`src/rtl/video_position_counter_pkg.sv`:
```
// Shared video raster types: coordinate widths and position typedefs used by the
// position counter and by overlay blocks that address screen/font memories.
package video_position_counter_pkg;

  localparam int H_BITS_DEF = 12;
  localparam int V_BITS_DEF = 11;

  typedef logic [H_BITS_DEF-1:0] h_pos_t;
  typedef logic [V_BITS_DEF-1:0] v_pos_t;

endpackage : video_position_counter_pkg

```
`src/rtl/video_position_counter.sv`:
```
// Raster X/Y tracker for the pixel stream; counts show the pixel on the bus this cycle
// and advance on the edge that ends it. Pure observer: never stalls or alters the stream.
module video_position_counter
  import video_position_counter_pkg::*;
#(
  parameter int H_BITS = H_BITS_DEF,
  parameter int V_BITS = V_BITS_DEF
) (
  input  logic              clk,
  input  logic              reset,
  input  logic              in_vsync,
  input  logic              in_req,
  input  logic              in_eol,
  input  logic              in_eof,
  output logic [H_BITS-1:0] h_cntr,
  output logic [V_BITS-1:0] v_cntr
);

  logic [H_BITS-1:0] h_q, h_d;
  logic [V_BITS-1:0] v_q, v_d;

  // vsync wins over everything; eol/eof only mean something alongside in_req.
  always_comb begin
    h_d = h_q;
    v_d = v_q;
    if (in_vsync) begin
      h_d = '0;
      v_d = '0;
    end else if (in_req && in_eof) begin
      h_d = '0;
      v_d = '0;
    end else if (in_req && in_eol) begin
      h_d = '0;
      v_d = v_q + 1'b1;
    end else if (in_req) begin
      h_d = h_q + 1'b1;
    end
  end

  always_ff @(posedge clk or posedge reset) begin
    if (reset) begin
      h_q <= '0;
      v_q <= '0;
    end else begin
      h_q <= h_d;
      v_q <= v_d;
    end
  end

  assign h_cntr = h_q;
  assign v_cntr = v_q;

endmodule : video_position_counter

```
`config.mk`:
```
export PLATFORM = ihp-sg13g2
export DESIGN_NAME = video_position_counter
export DESIGN_NICKNAME = d
export VERILOG_FILES = /design/src/rtl/video_position_counter_pkg.sv /design/src/rtl/video_position_counter.sv
export SDC_FILE = /design/constraint.sdc
export NUM_CORES = 1
export LEC_CHECK = 0
export BUFFER_PORTS_ARGS = -buffer_cell sg13g2_buf_4
export CORE_MARGIN = 35
export CORE_UTILIZATION = 53
export CTS_CLUSTER_SIZE = 8
export DETAILED_ROUTE_END_ITERATION = 10
export PLACE_DENSITY = 0.86
export RECOVER_POWER = 50
export SLEW_MARGIN = 20
export SYNTH_ARGS = -nofsm -noshare
export SYNTH_HDL_FRONTEND = slang
export SYNTH_SLANG_ARGS = --single-unit
```
`constraint.sdc`:
```
create_clock -name clk -period 1.2 [get_ports clk]
set_input_delay 0.24 -clock clk [delete_from_list [all_inputs] [get_ports clk]]
set_output_delay 0.24 -clock clk [all_outputs]
set_load 0.02 [all_outputs]
```
; Word-level counts from Yosys, hierarchy flattened
; Index checks and enable logic that the tools add are counted.
[classes]
reduce_logical = 4
n_addsub = 2
mux = 7
[op_table]
columns = operator, n
row1 = 12-bit 2-to-1 mux, 4
row2 = 11-bit 2-to-1 mux, 3
row3 = 12-bit by 1-bit adder with 12-bit output (second input constant), 1
row4 = 11-bit by 1-bit adder with 11-bit output (second input constant), 1
row5 = 4-bit nonzero test, 1
row6 = 3-bit nonzero test, 1
row7 = 1-bit logical AND, 2
[word_totals]
input_bits = 6
regBits = 23
output_inout_bits = 23

; Logic depth before layout (Yosys ltp)
; Gate-level depths: netlist of run 1.
[logic_depth]
word_depth = 5
mapped_depth = 6
ltp_nobuf = 4

; Worst setup path after synthesis of run 1
; No wires, ideal clock.
[synth_timing]
kind = flip-flop to flip-flop
start = register v_q[4], in the netlist v_cntr[4]
end = register v_q[9], in the netlist v_cntr[9]
n_path_buf = 0
period_less_slack_ns = 0.968
path_stages_with_launch = 5
setup_slack_ns = 0.232
arrival_ns = 0.847
path_cell_list = dfrbpq_1 > nand4_1 > or2_1 > nor2_1 > mux2_1
[synth_via]
elab_chain_cells = 4
[synth_rtl]
columns = element, line_no
row1 = from (decl), video_position_counter.sv:20  ; logic [V_BITS-1:0] v_q, v_d;
row2 = from (signal assigned), video_position_counter.sv:46  ; v_q <= v_d;
row3 = 11-bit by 1-bit adder with 11-bit output, video_position_counter.sv:34  ; v_d = v_q + 1'b1;
row4 = 11-bit 2-to-1 mux, video_position_counter.sv:32  ; end else if (in_req && in_eol) begin
row5 = 11-bit 2-to-1 mux, video_position_counter.sv:29  ; end else if (in_req && in_eof) begin
row6 = 11-bit 2-to-1 mux, video_position_counter.sv:26  ; if (in_vsync) begin
; No other way between the ends. The select of a mux whose other input is x is not followed.
; A chain may end at the register's enable or synchronous reset.

; Final worst setup path of run 1
[layout_timing]
start = register v_q[5], in the netlist v_cntr[5]
end = register v_q[9], in the netlist v_cntr[9]
; The elaborated chain is that of the path after synthesis.

==> reports/results.ini, run 1 <==
[pwr]
power_density_mw_per_mm2 = 529
leakagePower_nw = 95.0
ir_worst_vdd_mv = 3.44

[drt]
wirelength_um = 4440
ant_nets = 0
vias_per_cell = 6.19
dr.pass1.iters = 4
wl_per_cell_um = 27.4
routed-via-count = 1002
route.detailed.drc = 0
initialDrtViolationCount = 44

[sta]
slew_violations = 0
fin_crit_ps = 1040
tns_ps = 0
setup_viol = 0
finClkSkew_ps = 9.73
drv_fanout = 0
tightest_slew_ps = 231
post-route-period-util = 0.863
max_slew_margin = 0.908
hold_viol = 0
rsz0062_at_grt = false
whs_ps = 175
max_freq_mhz = 966

[synthesis]
ys_types = 22
yosysSeqAreaShare = 0.526
ys_ff_latch = 23
synth_warnings = 1
syn_inst = 126
synth_area_mm2 = 0.00214
yosys-top-cells-area = dfrbpq_1 (53%), nor2_1 (5.8%), xnor2_1 (5.4%), or3_1 (5.3%), o21ai_1 (4.2%)
syn-mean-instance-area_um2 = 17.0
synth_top_area_frac = 0.526
synthesis.nets = 132
synth_area_leader_cell = dfrbpq_1

[critical_path]
timing.rr.end = v_cntr[9]$_DFFE_PP0P_
crit_path_cell_trace = nand4_1, or2_1, nor2_1, mux2_1
critPathMaxStageDelay_ps = 260
worst_r2r_path_depth = 4
critPathMaxFanout = 5
path_delay_family = simple AND/OR/NAND/NOR gates
path_buf_inv = 0
path_class = reg -> reg
end_kind = flip-flop
reg2reg_from = v_cntr[5]$_DFFE_PP0P_
start_kind = flip-flop
r2r_setup_slack_ps = 160
required_ps = 1290
crit_slowest_cell = dfrbpq_1
arrival_ps = 1130

[global_routing]
overflow = 0
grt_pass1_wl_um = 6840
antenna_found_initial = 0
first_global_vias = 1042
grt_max_degree = 9
grt_util_all_layers = 0.0345

[min_path]
whs_endpoint = v_cntr[0]$_DFFE_PP0P_
hp-start = in_vsync
hold_path_depth = 2
hp-class = in -> reg

[floorplanning]
die_y_um = 134
io_pins = 29
die_area_mm2 = 0.0178
chipWidth_um = 134
num_tap_cells = 0
initial_utilization = 0.559
rows = 16
core_mm2 = 0.00383

[clocking]
cts_made_buffers = 5
cts_buffer_depth = 2
insertion_delay_ps = 200
root_buffer = buf_2
postCtsSetupBuffers = 0
cts-resized-gates = 0
clkTransAtPathRegs_ps = 70
postCtsHoldBufs = 0
cts.sinks = 23
cts_tree = done
htreeDepth = 2

[status]
status = finished, final reports clean

[place]
io_buffers = 28
hpwl_um = 3680
gp_congestion = 0.489

[final_layout]
n_antenna_cell = 0
final_cell_mix = dfrbpq_1 (23), buf_4 (20), nor2_1 (17)
drive_above_1_share = 0.160
areaGrowthSynthToFinish_pct = 18.9
fin_nets = 169
final_common_cell = dfrbpq_1
fin_util = 0.664

[job]
maxCapViolCount = 0

==> registers in the layout (all words and copies together) (netlist names) <==
| register | count |
|---|---|
| v_cntr | 11 |
| h_cntr | 12 |
==> synthesized netlist by cell type, drive strengths merged <==
master,count
a21oi,9
or3,9
nand3,8
dfrbpq,23
mux2,1
or2,3
and2,1
and3,1
nand2,5
nor3,3
nor2,17
o21ai,10
a21o,2
xnor2,8
nor4,4
inv,7
buf,5
nand4,6
xor2,4
==> final cells by class <==
cell class,instances,area [um^2]
inverters,7,38.1
repair buffers,35,406
fillers,189,1290
clock inverters,1,5.44
clock buffers,5,45.4
multi-input cells,91,924
flip-flops and latches,23,1130
==> routing by layer <==
layer   vias to the layer above  share of wire  wire length (um)  track usage
Metal3                       20           0.42              1860       0.0532
Metal2                      456           0.57              2520       0.0882
Metal1                      526              -                 -            -
Metal4                        0          0.013                57            0
Metal5                        -              0                 0            0
==> power breakdown <==
group / total, W / internal, W / switching (W)
combinational: 0.0000634 / 0.0000218 / 0.0000416
clock: 0.000247 / 0.0000861 / 0.000161
sequential: 0.00104 / 0.00103 / 0.00000419
total: 0.00135 / 0.00114 / 0.000207
==> metrics by stage <==
step,cell area (um^2),instances,total power (W),setup slack [ps]
floorplan,2140,126,0.00109,232
CTS,2600,162,0.00136,169
finish,2550,162,0.00135,165
detailed placement,2550,156,0.00113,108
global route,2550,162,0.00138,98.8
global placement,2550,156,0.00112,140
==> worst max-delay path by stage <==
stage / depth (start not counted) / end / start / slack (ps)
floorplan: 4 / v_cntr[9]$_DFFE_PP0P_ / v_cntr[4]$_DFFE_PP0P_ / 230
global placement: 6 / v_cntr[4]$_DFFE_PP0P_ / in_eol / 140
detailed placement: 6 / v_cntr[5]$_DFFE_PP0P_ / in_eol / 110
CTS: 4 / v_cntr[9]$_DFFE_PP0P_ / v_cntr[5]$_DFFE_PP0P_ / 170
global route: 5 / h_cntr[6]$_DFFE_PP0P_ / h_cntr[0]$_DFFE_PP0P_ / 100
finish: 4 / v_cntr[9]$_DFFE_PP0P_ / v_cntr[5]$_DFFE_PP0P_ / 160
==> cell families after synthesis <==
| family | Yosys count | share of synthesized area |
|---|---|---|
| mux | 1 | 0.00847 |
| compound gates | 21 | 0.0924 |
| simple gates | 57 | 0.249 |
| flops | 23 | 0.526 |
| buf+inv | 12 | 0.0424 |
| xor+xnor | 12 | 0.0814 |
No activity file was read; power rests on OpenSTA's default activity.
==> run 2: changes to the inputs <==
--- a/config.mk
+++ b/config.mk
@@ -5,11 +5,13 @@
 export SDC_FILE = /design/constraint.sdc
 export NUM_CORES = 1
 export LEC_CHECK = 0
-export BUFFER_PORTS_ARGS = -buffer_cell sg13g2_buf_4
+export BUFFER_PORTS_ARGS = -buffer_cell sg13g2_buf_2
 export CORE_MARGIN = 35
 export CORE_UTILIZATION = 53
 export CTS_CLUSTER_SIZE = 8
 export DETAILED_ROUTE_END_ITERATION = 10
+export HOLD_SLACK_MARGIN = 0.1
+export MAX_ROUTING_LAYER = Metal4
 export PLACE_DENSITY = 0.86
 export RECOVER_POWER = 50
 export SLEW_MARGIN = 20
==> run 2 against run 1 <==
Compared with the run above:
- clock power down 2%
- utilization down 2.8 points
- sequential power about the same
- critical path depth unchanged
- total power down 0.73%
- final area down 4.2%
- die area unchanged
- critical path type unchanged
- critical endpoint unchanged
- largest cell class unchanged
- highest routed layer unchanged
==> reports/results.ini, run 2 (synthesis results as in run 1) <==
[pwr]
fin_total_pwr_w = 0.00134
power_density_mw_per_mm2 = 549
leakagePower_nw = 92.8
p_comb_frac = 0.044
p_sw_w = 0.000200
ir_worst_vdd_mv = 2.71
swShare = 0.150
intPower_w = 0.00114
seq_power_share = 0.776
clkPwrFrac = 0.181

[place]
io_buffers = 28
hpwl_um = 3550
gp_congestion = 0.602
place_area_mm2 = 0.00240

[critical_path]
startpoint = v_cntr[4]$_DFFE_PP0P_
reg2reg_from = v_cntr[4]$_DFFE_PP0P_
arrival_ps = 1150
r2r_setup_slack_ps = 130
timing.rr.end = v_cntr[9]$_DFFE_PP0P_
worst_r2r_path_depth = 4
required_ps = 1280
path_class = reg -> reg
end_kind = flip-flop
critPathMaxFanout = 6
start_kind = flip-flop

[sta]
hold_viol = 0
rsz0062_at_grt = false
post-route-period-util = 0.894
max_freq_mhz = 932
tightest_slew_ps = 226
finClkSkew_ps = 9.05
tns_ps = 0
setup_viol = 0
max_slew_margin = 0.910
slew_violations = 0
drv_fanout = 0
fin_crit_ps = 1070

[min_path]
hp-start = in_vsync
whs_endpoint = v_cntr[0]$_DFFE_PP0P_
hp-class = in -> reg
hold_path_depth = 2

[global_routing]
grt_util_all_layers = 0.0453
grt_max_degree = 9
grt_pass1_wl_um = 6460
overflow = 0
antenna_found_initial = 0
first_global_vias = 982

[drt]
routed-via-count = 994
route.detailed.drc = 0
vias_per_cell = 6.10
ant_nets = 0
initialDrtViolationCount = 113
wl_metal3_um = 1850
wl_per_cell_um = 26.5
dr.pass1.iters = 4
wl_metal2_um = 2230
wirelength_um = 4330
dr_wl_metal4_um = 239

[floorplanning]
num_tap_cells = 0
initial_utilization = 0.559
io_pins = 29
rows = 16
die_y_um = 134
core_mm2 = 0.00383
die_area_mm2 = 0.0178
chipWidth_um = 134

[clocking]
htreeDepth = 2
postCtsSetupBuffers = 0
cts_tree = done
cts-resized-gates = 0
cts_made_buffers = 5
insertion_delay_ps = 190
root_buffer = buf_2
cts_buffer_depth = 2
clkTransAtPathRegs_ps = 70
cts.sinks = 23
postCtsHoldBufs = 0

[job]
maxCapViolCount = 0

[final_layout]
fin_nets = 170
fin_util = 0.636
n_antenna_cell = 0
final_cell_mix = buf_2 (26), dfrbpq_1 (23), nor2_1 (17)
largest_reg_flops = 12
areaGrowthSynthToFinish_pct = 13.9
drive_above_1_share = 0.166
final_common_cell = buf_2
final_cell_area_mm2 = 0.00244

[status]
status = finished, final reports clean

run 2: changes by cell type in the layout (fill, tap and decap cells not counted), sizes merged:
cell,before,now
dlygate4sd2,1,0
buf,39,41
run 2: worst max-delay path by stage:
stage,endpoint,depth (start not counted)
global placement,v_cntr[4]$_DFFE_PP0P_,6
floorplan,v_cntr[9]$_DFFE_PP0P_,4
CTS,v_cntr[9]$_DFFE_PP0P_,4
global route,v_cntr[9]$_DFFE_PP0P_,4
detailed placement,v_cntr[4]$_DFFE_PP0P_,6
finish,v_cntr[9]$_DFFE_PP0P_,4
run 2: power by group through the flow:
stage | clock, W | combinational [W] | sequential, W
final | 0.000242 | 0.0000586 | 0.00104
after global routing | 0.000271 | 0.0000653 | 0.00104
after CTS | 0.000247 | 0.0000603 | 0.00104
after detailed placement | 0 | 0.0000603 | 0.00106
after global placement | 0 | 0.0000587 | 0.00106
after floorplan | 0 | 0.0000312 | 0.00106
run 2: critical path, cell delays in order, from the launching register on:
cell and delay [ps]:
dfrbpq_1 250, nand4_1 250, or2_1 180, nor2_1 90, mux2_1 180
run 2: area by class of cell:
| cell class | count | area [um^2] |
|---|---|---|
| clock buffers | 5 | 45.4 |
| multi-input cells | 91 | 924 |
| inverters | 7 | 38.1 |
| repair buffers | 36 | 299 |
| fillers | 213 | 1390 |
| flip-flops and latches | 23 | 1130 |
| clock inverters | 1 | 5.44 |
run 2: metal layers:
metal	vias up	global-route usage	share of wire
Metal3	22	0.0500	0.43
Metal2	444	0.0825	0.52
Metal4	0	0.00201	0.055
Metal1	528	-	-
Metal5	-	-	0
run 2: metrics by stage:
stage	cells	setup slack [ps]	hold slack (ps)
floorplan	126	232	293
global placement	157	126	300
detailed placement	157	79.4	309
CTS	163	144	181
global route	163	87.7	180
finish	163	127	189
==> run 3: changes to the inputs <==
--- a/config.mk
+++ b/config.mk
@@ -6,7 +6,7 @@
 export NUM_CORES = 1
 export LEC_CHECK = 0
 export BUFFER_PORTS_ARGS = -buffer_cell sg13g2_buf_2
-export CORE_MARGIN = 35
+export CORE_MARGIN = 17
 export CORE_UTILIZATION = 53
 export CTS_CLUSTER_SIZE = 8
 export DETAILED_ROUTE_END_ITERATION = 10
==> run 3 against run 2 <==
Compared with the run above:
- largest power group unchanged
- utilization increased by 0.44 points
- clock power decreased by 2%
- final area about the same
==> reports/results.ini, run 3 (synthesis results as in run 1) <==
[critical_path]
r2r_setup_slack_ps = 110
start_kind = flip-flop
critPathMaxFanout = 6
path_buf_inv = 0
path_delay_family = simple AND/OR/NAND/NOR gates
required_ps = 1280
arrival_ps = 1170
crit_path_cell_trace = nand4_1, or2_1, nor2_1, mux2_1
critPathMaxStageDelay_ps = 270
crit_slowest_cell = nand4_1
path_class = reg -> reg
end_kind = flip-flop

[drt]
initialDrtViolationCount = 83
wl_per_cell_um = 22.6
wirelength_um = 3660
ant_nets = 0
route.detailed.drc = 0
dr.pass1.iters = 4
routed-via-count = 980
vias_per_cell = 6.05

[sta]
setup_viol = 0
hold_viol = 0
post-route-period-util = 0.908
slew_violations = 0
tightest_slew_ps = 251
max_slew_margin = 0.900
finClkSkew_ps = 10.6
fin_crit_ps = 1090
tns_ps = 0
whs_ps = 189
max_freq_mhz = 918
drv_fanout = 0
rsz0062_at_grt = false
setup_slack_ps = 111

[floorplanning]
die_area_mm2 = 0.00952
num_tap_cells = 0
rows = 16
core_mm2 = 0.00380
chipWidth_um = 97.6
io_pins = 29
initial_utilization = 0.563
die_y_um = 97.6

[final_layout]
areaGrowthSynthToFinish_pct = 13.8
fin_cells = 162
largest_reg_flops = 12
final_common_cell = buf_2
n_antenna_cell = 0
final_cell_mix = buf_2 (25), dfrbpq_1 (23), nor2_1 (17)
drive_above_1_share = 0.167
fin_nets = 169

[global_routing]
overflow = 0
first_global_vias = 971
grt_pass1_wl_um = 5980
grt_max_degree = 9
grt_util_all_layers = 0.0815
antenna_found_initial = 0

[place]
gp_congestion = 0.594
io_buffers = 28
dp_cells = 156
hpwl_um = 2840
post-place-ws_ps = 91.2

[pwr]
power_density_mw_per_mm2 = 547
p_sw_w = 0.000194
leakagePower_nw = 95.2
swShare = 0.146
p_comb_frac = 0.043
clkPwrFrac = 0.178
ir_worst_vdd_mv = 4.15
intPower_w = 0.00114
seq_power_share = 0.779

[clocking]
postCtsHoldBufs = 0
root_buffer = buf_2
cts_buffer_depth = 2
cts.sinks = 23
clkTransAtPathRegs_ps = 70
cts-resized-gates = 0
cts_tree = done
htreeDepth = 2
postCtsSetupBuffers = 0
cts_made_buffers = 5
insertion_delay_ps = 200

[status]
status = finished, final reports clean

[job]
maxCapViolCount = 0

[min_path]
hp-class = in -> reg

-- run 3: changes by cell type in the layout (fill, tap and decap cells not counted), sizes merged --
cell,delta
buf,-1
-- run 3: final cells by class --
cell class / count / area, um^2
inverter: 7 / 38.1
multi-input combinational: 91 / 924
timing repair buffer: 35 / 298
clock inverter: 1 / 5.44
fill: 196 / 1370
clock buffer: 5 / 45.4
sequential: 23 / 1130
-- run 3: worst reg2reg max path: stages (launching register included) --
cell and delay, ps:
dfrbpq_1 250, nand4_1 270, or2_1 190, nor2_1 90, mux2_1 170
-- run 3: worst paths after layout --
path	startpoint	to	depth (start not counted)
setup reg to reg	v_cntr[4]$_DFFE_PP0P_	v_cntr[9]$_DFFE_PP0P_	4
setup / recovery	v_cntr[4]$_DFFE_PP0P_	v_cntr[9]$_DFFE_PP0P_	4
max in group asynchronous	reset	v_cntr[1]$_DFFE_PP0P_	3
hold / removal	in_vsync	v_cntr[0]$_DFFE_PP0P_	2
min in group asynchronous	reset	h_cntr[5]$_DFFE_PP0P_	2
hold reg to reg	v_cntr[10]$_DFFE_PP0P_	v_cntr[10]$_DFFE_PP0P_	2
-- run 3: per-stage QoR --
stage               total power (W)  utilization  cell area (um^2)
global placement            0.00112        0.631              2400
finish                      0.00133        0.641              2440
floorplan                   0.00109            -              2140
detailed placement          0.00112        0.631              2400
CTS                         0.00134        0.645              2450
global route                0.00137        0.641              2440
-- run 3: per-layer routing --
| metal | wire (um) | GRT usage | part of all wire | up-vias |
|---|---|---|---|---|
| Metal1 | - | - | - | 524 |
| Metal2 | 2020 | 0.159 | 0.55 | 431 |
| Metal3 | 1550 | 0.0843 | 0.42 | 25 |
| Metal4 | 95 | 0 | 0.026 | 0 |
| Metal5 | 0 | - | 0 | - |
-- run 3: power groups by stage --
| stage | Sequential (W) | Clock [W] | Combinational [W] |
|---|---|---|---|
| CTS | 0.00104 | 0.000245 | 0.0000588 |
| finish | 0.00104 | 0.000237 | 0.0000577 |
| floorplan | 0.00106 | 0 | 0.0000312 |
| global route | 0.00104 | 0.000274 | 0.0000648 |
| detailed placement | 0.00106 | 0 | 0.0000585 |
| global placement | 0.00106 | 0 | 0.0000577 |
